**src/rtl/buzzer_arbiter_pkg.sv**
```systemverilog
// Shared definitions for the buzzer arbiter slice.
// Contents: source index constants, FSM state encodings, default timing
// values at 100 MHz, and a helper that turns a cycle count into a
// down-counter load value.
package buzzer_arbiter_pkg;

  // Source indices (bit positions in req/player_* vectors)
  localparam int unsigned SRC_OPEN  = 0;
  localparam int unsigned SRC_CLOSE = 1;
  localparam int unsigned SRC_ALARM = 2;
  localparam int unsigned SRC_KEY   = 3;

  // Default timing at 100 MHz: 100 ms silent gap, 10 s play limit
  localparam int unsigned DEF_GAP_CYCLES     = 10_000_000;
  localparam int unsigned DEF_TIMEOUT_CYCLES = 1_000_000_000;

  // FSM state encodings
  localparam logic [2:0] ST_IDLE  = 3'd0;
  localparam logic [2:0] ST_START = 3'd1;
  localparam logic [2:0] ST_PLAY  = 3'd2;
  localparam logic [2:0] ST_CLEAR = 3'd3;
  localparam logic [2:0] ST_GAP   = 3'd4;

  // A phase lasting 'cycles' clocks counts down from cycles-1 to 0.
  function automatic logic [31:0] load_val(input int unsigned cycles);
    return 32'(cycles - 1);
  endfunction

endpackage

```
**src/rtl/buzzer_arbiter_prio_pick.sv**
```systemverilog
// Lowest-index-first priority picker.
// Ports:
//   vec   in  N   request vector
//   valid out 1   any bit of vec set
//   idx   out IW  index of the lowest set bit (0 when vec is empty)
module buzzer_arbiter_prio_pick #(
  parameter int unsigned N  = 4,
  parameter int unsigned IW = $clog2(N)
) (
  input  logic [N-1:0]  vec,
  output logic          valid,
  output logic [IW-1:0] idx
);

  // Scan from the top down so the lowest set index is written last.
  always_comb begin
    valid = |vec;
    idx   = '0;
    for (int i = N - 1; i >= 0; i--) begin
      if (vec[i]) idx = IW'(i);
    end
  end

endmodule

```
**src/rtl/buzzer_arbiter.sv**
```systemverilog
// Buzzer arbiter: shares one piezo pin between N_SRC melody players.
// Requests are latched into 'pending'; the lowest pending index is granted,
// its player is started, its melody is routed to the buzzer until it reports
// done (or the play timer expires), it is cleared, and a silent gap follows
// before the next grant. Grants are non-preemptive.
// Ports:
//   clk            in   system clock
//   rst            in   asynchronous active-high reset
//   req            in   [N_SRC] one-cycle play requests
//   player_done    in   [N_SRC] player finished (level)
//   player_melody  in   [N_SRC] player square-wave outputs
//   player_start   out  [N_SRC] one-cycle start pulse to granted player
//   player_clr     out  [N_SRC] one-cycle clear pulse to granted player
//   buzzer         out  registered buzzer drive
//   busy           out  high whenever the FSM is not idle
//   active_id      out  index of current/last granted source
//   pending        out  [N_SRC] latched, not-yet-served requests
//   timeout_err    out  one-cycle pulse when a play is aborted by timeout
module buzzer_arbiter
  import buzzer_arbiter_pkg::*;
#(
  parameter int unsigned N_SRC          = 4,
  parameter int unsigned GAP_CYCLES     = DEF_GAP_CYCLES,
  parameter int unsigned TIMEOUT_CYCLES = DEF_TIMEOUT_CYCLES
) (
  input  logic                     clk,
  input  logic                     rst,
  input  logic [N_SRC-1:0]         req,
  input  logic [N_SRC-1:0]         player_done,
  input  logic [N_SRC-1:0]         player_melody,
  output logic [N_SRC-1:0]         player_start,
  output logic [N_SRC-1:0]         player_clr,
  output logic                     buzzer,
  output logic                     busy,
  output logic [$clog2(N_SRC)-1:0] active_id,
  output logic [N_SRC-1:0]         pending,
  output logic                     timeout_err
);

  localparam int unsigned ID_W = $clog2(N_SRC);

  logic [2:0]       state;
  logic [31:0]      timer;
  logic             pick_valid;
  logic [ID_W-1:0]  pick_idx;
  logic [N_SRC-1:0] grant_mask;
  logic             sel_done;
  logic             sel_melody;

  buzzer_arbiter_prio_pick #(
    .N  (N_SRC),
    .IW (ID_W)
  ) u_pick (
    .vec   (pending),
    .valid (pick_valid),
    .idx   (pick_idx)
  );

  // Only the granted player's done/melody are ever looked at.
  assign sel_done   = player_done[active_id];
  assign sel_melody = player_melody[active_id];

  // Done takes precedence over an expiring timer in the same cycle.
  assign timeout_err = (state == ST_PLAY) && !sel_done && (timer == '0);

  // Grant mask clears the granted bit, beating a same-cycle req on that bit.
  always_comb begin
    grant_mask   = '0;
    player_start = '0;
    player_clr   = '0;
    if (state == ST_IDLE && pick_valid) grant_mask[pick_idx] = 1'b1;
    if (state == ST_START) player_start[active_id] = 1'b1;
    if (state == ST_CLEAR) player_clr[active_id]   = 1'b1;
  end

  always_ff @(posedge clk or posedge rst) begin
    if (rst) begin
      state     <= ST_IDLE;
      timer     <= '0;
      active_id <= '0;
      pending   <= '0;
      busy      <= 1'b0;
      buzzer    <= 1'b0;
    end else begin
      pending <= (pending | req) & ~grant_mask;
      buzzer  <= 1'b0;
      case (state)
        ST_IDLE: begin
          if (pick_valid) begin
            active_id <= pick_idx;
            state     <= ST_START;
            busy      <= 1'b1;
          end
        end
        ST_START: begin
          timer <= load_val(TIMEOUT_CYCLES);
          state <= ST_PLAY;
        end
        ST_PLAY: begin
          buzzer <= sel_melody;
          if (sel_done || timer == '0) begin
            state <= ST_CLEAR;
          end else begin
            timer <= timer - 32'd1;
          end
        end
        ST_CLEAR: begin
          if (GAP_CYCLES == 0) begin
            state <= ST_IDLE;
            busy  <= 1'b0;
          end else begin
            timer <= load_val(GAP_CYCLES);
            state <= ST_GAP;
          end
        end
        ST_GAP: begin
          if (timer == '0) begin
            state <= ST_IDLE;
            busy  <= 1'b0;
          end else begin
            timer <= timer - 32'd1;
          end
        end
        default: begin
          state <= ST_IDLE;
          busy  <= 1'b0;
        end
      endcase
    end
  end

endmodule
```
**config.mk**
```make
export PLATFORM = ihp-sg13g2
export DESIGN_NAME = buzzer_arbiter
export DESIGN_NICKNAME = d
export VERILOG_FILES = /design/src/rtl/buzzer_arbiter_pkg.sv /design/src/rtl/buzzer_arbiter_prio_pick.sv /design/src/rtl/buzzer_arbiter.sv
export SDC_FILE = /design/constraint.sdc
export NUM_CORES = 1
export LEC_CHECK = 0
export BUFFER_PORTS_ARGS = -buffer_cell sg13g2_buf_2
export CAP_MARGIN = 20
export CELL_PAD_IN_SITES_DETAIL_PLACEMENT = 2
export CELL_PAD_IN_SITES_GLOBAL_PLACEMENT = 2
export CORE_MARGIN = 20
export CORE_UTILIZATION = 34
export CTS_BUF_LIST = sg13g2_buf_16
export CTS_CLUSTER_DIAMETER = 80
export DETAILED_ROUTE_END_ITERATION = 10
export PLACE_DENSITY_LB_ADDON = 0.1
export SLEW_MARGIN = 20
export SYNTH_ARGS = -nofsm -noshare
export SYNTH_HDL_FRONTEND = slang
export SYNTH_SLANG_ARGS = --single-unit
```
**constraint.sdc**
```tcl
create_clock -name clk -period 1.4 [get_ports clk]
set_input_delay 0.14 -clock clk [delete_from_list [all_inputs] [get_ports clk]]
set_output_delay 0.14 -clock clk [all_outputs]
set_load 0.03 [all_outputs]
```
==> out/results.env, run 1 <==
CLOCK_ROOT_BUFFER='sg13g2_buf_16'
CRITICAL_PATH.ENDPOINT_TYPE='output port'
P_R_AREA_GROWTH_VS_SYN_PCT=33.4
CRIT_REQUIRED_NS=1.26
WORST_CLOCK_SKEW_NS=0.00231
CPMAXSTAGEDELAYCELL='sg13g2_nor4_2'
OUTCOME='finished, violations left'
IOS=31
FLOORPLAN.DIE_AREA_UM2=24000
GRT_PASS1_WL_UM=18400
SYNTH_FF_TYPE='sg13g2_dfrbpq_1'
CRIT_FANOUT=2
VDD_IR_DROP_MAX_V=0.0109
CTS_MADE_BUFFERS=9
CRIT_PATH_FREQUENT_CELL='sg13g2_nor4_2'
RSZ_0062_RAISED_AFTER_GLOBAL_ROUTING='true'
GRT_START_MAX_NET_PINS=9
SLEW_VIOL_FINAL=0
CORE_AREA_UM2=12600
FIN_UTIL_PCT=47.7
WORSTMARGINPINSLEW_NS=0.361
ROUTE.DETAILED.VIAS_PER_INST=6.06
DRT-PASS1-ITER-COUNT=4
DRT_DRC_VIOLATIONS_LEFT=0
SUM_OF_NEGATIVE_SETUP_SLACK_NS=-2.83
P_LEAK_nW=437
MAX_CAP_VIOLATIONS=0
POWERDENSITY_nW_PER_UM2=950
SHARE_SEQ_OF_TOTAL_POWER_PCT=36.5
WORSTPATHCELLLIST='nor4_2 > nand4_1 > buf_2 > nor3_2 > nand2b_1 > or2_1 > nor4_2 > buf_4'
HOLDCRITPATHCLASS='input port to register'
SYNTH_SEQ_CELLS=43
VIA_COUNT_OF_THE_FIRST_GLOBAL_ROUTING_PASS=2749
LAYOUT.CELLS.MOST_COMMON_LIST='70 x sg13g2_buf_1, 40 x sg13g2_dfrbpq_1, 39 x sg13g2_o21ai_1'
FINAL_NET_COUNT=423
SLOWEST_DELAY_NS=0.19
FIN_TOTAL_PWR_mW=5.70
TRACK_USAGE_PCT=6.73
FINAL.HOLD.WORST_SLACK_NS=0.153
INTPOWER_mW=3.89
FANOUT_VIOLATIONS=0
SYNTH_TOP_AREA_CELL='sg13g2_dfrbpq_1'
HTREE_NUM_LEVELS=3
INSERTION_DELAY_NS=0.16
CTS_TREE='built'
CLKSLEWWORSTSETUPHOLDPATHS_NS=0.02
WORST_SLACK_NS=-0.176
ROUTED_WIRE_LENGTH_PER_INSTANCE_UM=27.8
DR.FIRST_ITER.DRC_COUNT=96
PERIOD_MINUS_SLACK_NS=1.58
SHARE_OF_POWER_BURNED_IN_COMBINATIONAL_LOGIC_PCT=39.9
SWITCHING_SHARE_PCT=31.7
GLOBAL_ROUTE.OVERFLOW_TOTAL=0
FMAX_MHz=635
SYNTHESIS.INSTANCES=296
ANTENNA_CELLS_INSERTED=0
TOP_AREA_CELL_TYPE_SHARE_OF_THE_NETLIST_AREA_PCT=46.8
TIMING.REG2REG.SETUP_SLACK_NS=-0.13
POST_ROUTE_CELLS_DRIVE_ABOVE_1_SHARE_PCT=20.1
DIE-WIDTH_UM=155
N_TAP_CELL=0
NET-SWITCHING-POWER_mW=1.81
ANT_NETS=0
REPORT.FINAL.HOLD_VIOL_COUNT=0
WORST-SETUP-PATH-TYPE='register to output port'
TIMING.CRITICAL_PATH.ARRIVAL_NS=1.44
FAILED_CHECKS='setup timing'
CLKSINKCOUNT=43
STARTPOINT_TYPE='register'
MAX-CLOCK-PATH-BUFFERS=2
ROUTED_WL_UM=11400
PLACEMENTROWS=29
DIE-HEIGHT_UM=155
CLKPWRFRAC_PCT=23.6
VIAS=2495
YOSYSSEQAREASHARE_PCT=46.8
POST_SYNTH_MAIN_AREA_CONTRIBUTORS='sg13g2_dfrbpq_1 47%, sg13g2_o21ai_1 7.9%, sg13g2_a21oi_1 7.1%, sg13g2_nor2_1 4.8%, sg13g2_nand2_1 3.7%'
MOSTFREQUENTLAYOUTCELL='sg13g2_buf_1'
PORT_BUFFERS=30
MAPPEDNETLISTNETS=310
YOSYS.CELL_TYPES.COUNT=29
HOLD_PATH_DEPTH=3
GPL.FINAL_WEIGHTED_CONGESTION=0.482
ANTENNA_VIOLATIONS_BEFORE_REPAIR=0
HEADROOM_TO_THE_MAX_SLEW_LIMIT_PCT=85.6
MIN_PERIOD_OVER_PERIOD_PCT=113
SYN_AREA_UM2=4500
INITIAL_CORE_UTIL_PCT=35.8
SYNTH.AVG_CELL_AREA_UM2=15.2
TIMING.FINAL.SETUP_VIOLATIONS=32
FF2FF_PATH_DEPTH=10
DPL.HPWL_UM=8630
SYNTH_WARN=1
## worst max-delay path: cells and delay by family, from the launching register on
kind                   cells  cell delay, ns
AND/OR/NAND/NOR            6            0.82
buffers and inverters      2            0.27
flip-flops                 1            0.18
## through the flow
stage | std cells | instance area [um^2] | setup slack, ns
floorplan | 296 | 4560 | -0.00904
finish | 412 | 6000 | -0.176
global placement | 384 | 5280 | -0.0450
detailed placement | 384 | 5280 | -0.0723
global route | 412 | 6000 | -0.286
CTS | 407 | 5910 | -0.178
## power by group through the flow
| stage | registers, mW | clock network [mW] | logic (mW) |
|---|---|---|---|
| detailed placement | 2.09 | 0 | 2.00 |
| global placement | 2.08 | 0 | 1.95 |
| floorplan | 2.15 | 0 | 1.28 |
| finish | 2.08 | 1.35 | 2.28 |
| CTS | 2.09 | 1.37 | 2.20 |
| global route | 2.11 | 1.41 | 2.50 |
## flip-flops by register name, summed over array words and instances (netlist names)
register and count:
active_id 2, busy 1, buzzer 1, pending 4, state 3, timer 32
## synth_stat cells, types with 7 or more instances
cell type / number
sg13g2_nand2_1: 23
sg13g2_nor2_1: 30
sg13g2_inv_1: 14
sg13g2_nand2b_1: 12
sg13g2_o21ai_1: 39
sg13g2_a21oi_1: 35
sg13g2_buf_1: 11
sg13g2_nor4_1: 8
sg13g2_a21o_1: 11
sg13g2_a22oi_1: 10
sg13g2_nor2b_1: 7
sg13g2_dfrbpq_1: 43
sg13g2_nor3_1: 15
## cells by family (layout without fill, tap and decap cells)
group           Yosys count  in the layout  synth area share (%)
xor+xnor                  1              1                 0.323
simple gates            122            122                  24.4
mux                       2              2                  1.69
flops                    43             43                  46.8
buf+inv                  31            147                  5.69
compound gates           97             97                  21.1
## what timing repair did
item                       CTS  global route
gates resized for setup     17            11
hold endpoints to repair     0             0
setup buffers               11             9
setup endpoints to repair   32            36
hold buffers                 0             0
pin swaps                    8            20
gates cloned                 0             0
## final timing paths
path / start / to
max reg2reg: timer[3] / timer[22]
min reg2reg: timer[29] / timer[29]
min: req[3] / pending[3]
max: timer[13] / timeout_err
min in group asynchronous: rst / timer[3]
max in group asynchronous: rst / active_id[1]
## metal layers
layer / up-vias / track usage (%) / wire [um]
Metal1: 1310 / - / -
Metal2: 1144 / 18.1 / 6610
Metal3: 41 / 9.68 / 4590
Metal5: - / 0 / 0
Metal4: 0 / 0.212 / 246
## final cells by class
cell class,instances,area (um^2)
clock buffer,9,408
clock inverter,5,27.2
fill,840,6570
inverter,14,76.2
multi-input combinational,222,2270
sequential,43,2110
timing repair buffer,119,1110
No activity file was read; power rests on OpenSTA's default activity.
==> run 2, diff against run 1 <==
--- a/config.mk
+++ b/config.mk
@@ -18,4 +18,5 @@
 export SLEW_MARGIN = 20
 export SYNTH_ARGS = -nofsm -noshare
 export SYNTH_HDL_FRONTEND = slang
+export SYNTH_HIERARCHICAL = 1
 export SYNTH_SLANG_ARGS = --single-unit
==> run 2 against run 1 <==
Effect of this change:
- the run still ends with setup timing unresolved
- first-iteration DRC count up 1.0%
- combinational power grew 10%
- non-clock buffer count is the same
- die area increased by 3.0%
- maximum frequency up 8.0%
- count of clock-buffer cells in the layout did not move
- via count rose by 5.5%
- core utilization decreased by 0.65 points
- routed wire length up 2.2%
- sequential power increased by 2%
- critical path type unchanged
- highest routed layer is now Metal5
==> out/results.env, run 2 <==
OUTCOME='finished, violations left'  # unchanged
FAILED_CHECKS='setup timing'  # unchanged
DPL.HPWL_UM=8690  # was 8630 um
SWITCHING_SHARE_PCT=31.9  # was 31.7%
MAX-CLOCK-PATH-BUFFERS=2  # unchanged
POST_SYNTH_MAIN_AREA_CONTRIBUTORS='sg13g2_dfrbpq_1 45%, sg13g2_nor2_1 6.5%, sg13g2_o21ai_1 6.4%, sg13g2_a21oi_1 4.8%, sg13g2_a21o_1 4.6%'  # was sg13g2_dfrbpq_1 47%, sg13g2_o21ai_1 7.9%, sg13g2_a21oi_1 7.1%, sg13g2_nor2_1 4.8%, sg13g2_nand2_1 3.7%
ANTENNA_VIOLATIONS_BEFORE_REPAIR=0  # unchanged
SYNTH_MOST_COMMON_CELL='sg13g2_dfrbpq_1'  # unchanged
DRT_DRC_VIOLATIONS_LEFT=0  # unchanged
HOLD_PATH_DEPTH=3  # unchanged
SYNTH_TOP_AREA_CELL='sg13g2_dfrbpq_1'  # unchanged
GRT_START_MAX_NET_PINS=9  # unchanged
MAPPEDNETLISTNETS=330  # was 310
N_TAP_CELL=0  # unchanged
MULTI_INPUT_COMB_AREA_UM2=2410  # was 2270 um^2
MAX_CAP_VIOLATIONS=0  # unchanged
PERIOD_MINUS_SLACK_NS=1.46  # was 1.58 ns
ROUTE.DETAILED.VIAS_PER_INST=6.06  # about the same
SHARE_OF_POWER_BURNED_IN_COMBINATIONAL_LOGIC_PCT=41.7  # was 39.9%
POST-PLACE-WS_NS=-0.0895  # was -0.0723 ns
CRITICAL_PATH.ENDPOINT_TYPE='output port'  # unchanged
WORSTSETUPPATHDEPTH=6  # was 8
TOP_REGISTER='timer'  # unchanged
SYNTH.AVG_CELL_AREA_UM2=14.8  # was 15.2 um^2
SLEW_VIOL_FINAL=0  # unchanged
MOSTFREQUENTLAYOUTCELL='sg13g2_buf_1'  # unchanged
SLOWEST_DELAY_NS=0.21  # was 0.19 ns
WORST_CLOCK_SKEW_NS=0.00329  # was 0.00231 ns
WORST_SLACK_NS=-0.0589  # was -0.176 ns
WORSTPATHCELLLIST='nor4_2 > and4_1 > and4_2 > nand2_2 > nor4_2 > buf_2'  # was nor4_2 > nand4_1 > buf_2 > nor3_2 > nand2b_1 > or2_1 > nor4_2 > buf_4
TRACK_USAGE_PCT=6.69  # was 6.73%
ROUTED_WL_UM=11700  # was 11400 um
DIE-WIDTH_UM=157  # was 155 um
WORSTMARGINPINSLEW_NS=0.221  # was 0.361 ns
AREA.SEQUENTIAL_UM2=2110  # about the same
NET-SWITCHING-POWER_mW=1.92  # was 1.81 mW
P_LEAK_nW=467  # was 437 nW
SETUP.WORST_PATH.START='timer[3]'  # was timer[13]
TIMING.CRITICAL_PATH.ARRIVAL_NS=1.32  # was 1.44 ns
PLACEMENTROWS=30  # was 29
CLKPWRFRAC_PCT=23.0  # was 23.6%
CLKSLEWWORSTSETUPHOLDPATHS_NS=0.02  # about the same
TIMING.CRITICAL_PATH.BUF_INV=1  # was 2
TOP_REGS='timer x32, pending x4, state x3'  # unchanged
SYNTH_FF_TYPE='sg13g2_dfrbpq_1'  # unchanged
FANOUT_VIOLATIONS=0  # unchanged
POST_ROUTE_CELLS_DRIVE_ABOVE_1_SHARE_PCT=23.0  # was 20.1%
PLACED_CELLS_INCL_TAPS=401  # was 384
SHARE_SEQ_OF_TOTAL_POWER_PCT=35.3  # was 36.5%
WORST-SETUP-PATH-TYPE='register to output port'  # unchanged
CRITPATHTOPFAMILY='simple AND/OR/NAND/NOR gates'  # unchanged
GLOBAL_ROUTE.OVERFLOW_TOTAL=0  # unchanged
P_R_AREA_GROWTH_VS_SYN_PCT=33.6  # was 33.4%
TOP_AREA_CELL_TYPE_SHARE_OF_THE_NETLIST_AREA_PCT=45.0  # was 46.8%
LAYOUT.CELLS.MOST_COMMON_LIST='67 x sg13g2_buf_1, 39 x sg13g2_dfrbpq_1, 38 x sg13g2_buf_2'  # was 70 x sg13g2_buf_1, 40 x sg13g2_dfrbpq_1, 39 x sg13g2_o21ai_1
DRT-PASS1-ITER-COUNT=4  # unchanged
R2R_END='timer[12]'  # was timer[22]
CRIT_REQUIRED_NS=1.26  # about the same
STARTPOINT_TYPE='register'  # unchanged
VIAS=2632  # was 2495
VDD_IR_DROP_MAX_V=0.00701  # was 0.0109 V
DIE-HEIGHT_UM=157  # was 155 um
ANT_NETS=0  # unchanged
POWERDENSITY_nW_PER_UM2=962  # was 950 nW/um^2
ANTENNA_CELLS_INSERTED=0  # unchanged
CRIT_FANOUT=5  # was 2
MIN_FROM='req[3]'  # unchanged
GRT_PASS1_WL_UM=18600  # was 18400 um
REPORT.FINAL.HOLD_VIOL_COUNT=0  # unchanged
FLOORPLAN.DIE_AREA_UM2=24700  # was 24000 um^2
GPL.FINAL_WEIGHTED_CONGESTION=0.468  # was 0.482
SYNTH_SEQ_CELLS=43  # unchanged
CORE_AREA_UM2=13300  # was 12600 um^2
LARGEST_REGISTER_FFS=32  # unchanged
FIN_TOTAL_PWR_mW=6.01  # was 5.70 mW
LAYOUT_FILLERS=887  # was 840
INITIAL_CORE_UTIL_PCT=35.2  # was 35.8%
YOSYS.CELL_TYPES.COUNT=32  # was 29
FMAX_MHz=685  # was 635 MHz
CP-ENDPOINT='timeout_err'  # unchanged
TIMING.FINAL.SETUP_VIOLATIONS=14  # was 32
CTS_MADE_BUFFERS=9  # unchanged
FINAL.HOLD.WORST_SLACK_NS=0.150  # was 0.153 ns
CRITICAL_PATH.REG2REG.STARTPOINT='timer[3]'  # unchanged
INSERTION_DELAY_NS=0.16  # about the same
HTREE_NUM_LEVELS=3  # unchanged
RSZ_0062_RAISED_AFTER_GLOBAL_ROUTING='true'  # unchanged
YOSYSSEQAREASHARE_PCT=45.0  # was 46.8%
CLOCK_ROOT_BUFFER='sg13g2_buf_16'  # unchanged
FINAL_NET_COUNT=443  # was 423
CPMAXSTAGEDELAYCELL='sg13g2_and4_2'  # was sg13g2_nor4_2
FINAL-INSTANCE-COUNT-EXCL-FILL=434  # was 412
CRIT_PATH_FREQUENT_CELL='sg13g2_nor4_2'  # unchanged
SYN_AREA_UM2=4680  # was 4500 um^2
VIA_COUNT_OF_THE_FIRST_GLOBAL_ROUTING_PASS=2852  # was 2749
HOLDCRITPATHCLASS='input port to register'  # unchanged
SUM_OF_NEGATIVE_SETUP_SLACK_NS=-0.266  # was -2.83 ns
FF2FF_PATH_DEPTH=8  # was 10
MIN_PERIOD_OVER_PERIOD_PCT=104  # was 113%
INTPOWER_mW=4.10  # was 3.89 mW
SYNTH_WARN=4  # was 1
TIMING.REG2REG.SETUP_SLACK_NS=-0.05  # was -0.13 ns
SYNTHESIS.INSTANCES=316  # was 296
CTS_TREE='built'  # unchanged
PORT_BUFFERS=30  # unchanged
DR.FIRST_ITER.DRC_COUNT=97  # was 96
CTS_HOLD_BUFFERS=0  # unchanged
CLKSINKCOUNT=43  # unchanged
IOS=31  # unchanged
ROUTED_WIRE_LENGTH_PER_INSTANCE_UM=26.9  # was 27.8 um
NETLIST_TOP_CELLS_COUNT='43 x sg13g2_dfrbpq_1, 42 x sg13g2_nor2_1, 33 x sg13g2_o21ai_1, 25 x sg13g2_a21oi_1, 23 x sg13g2_nand2_1'  # was 43 x sg13g2_dfrbpq_1, 39 x sg13g2_o21ai_1, 35 x sg13g2_a21oi_1, 30 x sg13g2_nor2_1, 23 x sg13g2_nand2_1
HEADROOM_TO_THE_MAX_SLEW_LIMIT_PCT=91.2  # was 85.6%
==> run 2: cell count changes after synthesis, moves of 6 or more <==
cell / previous run / this run
sg13g2_o21ai_1: 39 / 33
sg13g2_a21o_1: 11 / 17
sg13g2_a21oi_1: 35 / 25
sg13g2_inv_1: 14 / 22
sg13g2_nor2_1: 30 / 42
==> run 2: what timing repair did <==
item,CTS,global route
setup endpoints to repair,27,35
setup buffers,8,9
resized for setup,28,22
pin swaps,11,18
==> run 2: area by class of cell <==
cell class                 instances  share of cell area (%)
sequential                        43                    33.8
clock inverter                     7                   0.609
timing repair buffer             119                    18.5
multi-input combinational        234                    38.6
clock buffer                       9                    6.53
inverter                          22                    1.92
==> run 2: logic make-up after synthesis <==
family                    count (synthesis)  share of synthesized area [%]
and+or+nand+nor                         143                           27.1
AOI/OAI and AO/OA                        86                           18.7
DFF                                      43                           45.0
buffers and inverters                    39                           7.02
xor gates and xnor gates                  3                          0.931
muxes                                     2                           1.20
==> run 2: tightest hold or removal path, stage by stage <==
cell            delay (ns)
sg13g2_buf_2          0.06
sg13g2_nor2_1         0.05
sg13g2_a21oi_1        0.03
==> run 2: how the worst min path moves through the flow <==
stage                             to  slack, ns
final                     pending[3]       0.15
after floorplan           pending[0]       0.25
after global routing      pending[3]       0.15
after CTS                 pending[3]       0.14
after detailed placement   timer[30]       0.29
after global placement     timer[30]       0.29
==> run 2: per-layer routing <==
metal   wire (um)  global-route usage (%)
Metal3       4930                    10.1
Metal5          2                       0
Metal4        183                  0.0562
Metal2       6580                    17.5
==> run 2: power groups by stage <==
| stage | combinational, mW | sequential [mW] | clock, mW |
|---|---|---|---|
| 6_report | 2.51 | 2.12 | 1.38 |
| 5_1_grt | 2.73 | 2.15 | 1.46 |
| 4_1_cts | 2.30 | 2.12 | 1.40 |
| 3_5_place_dp | 1.94 | 2.13 | 0 |
| 3_3_place_gp | 1.89 | 2.11 | 0 |
| 2_1_floorplan | 1.26 | 2.15 | 0 |
==> run 2: stage by stage <==
stage / util [%] / cell area [um^2]
finish: 47.1 / 6250
global route: 47.1 / 6250
CTS: 45.6 / 6050
detailed placement: 40.4 / 5360
global placement: 40.4 / 5360
floorplan: - / 4690
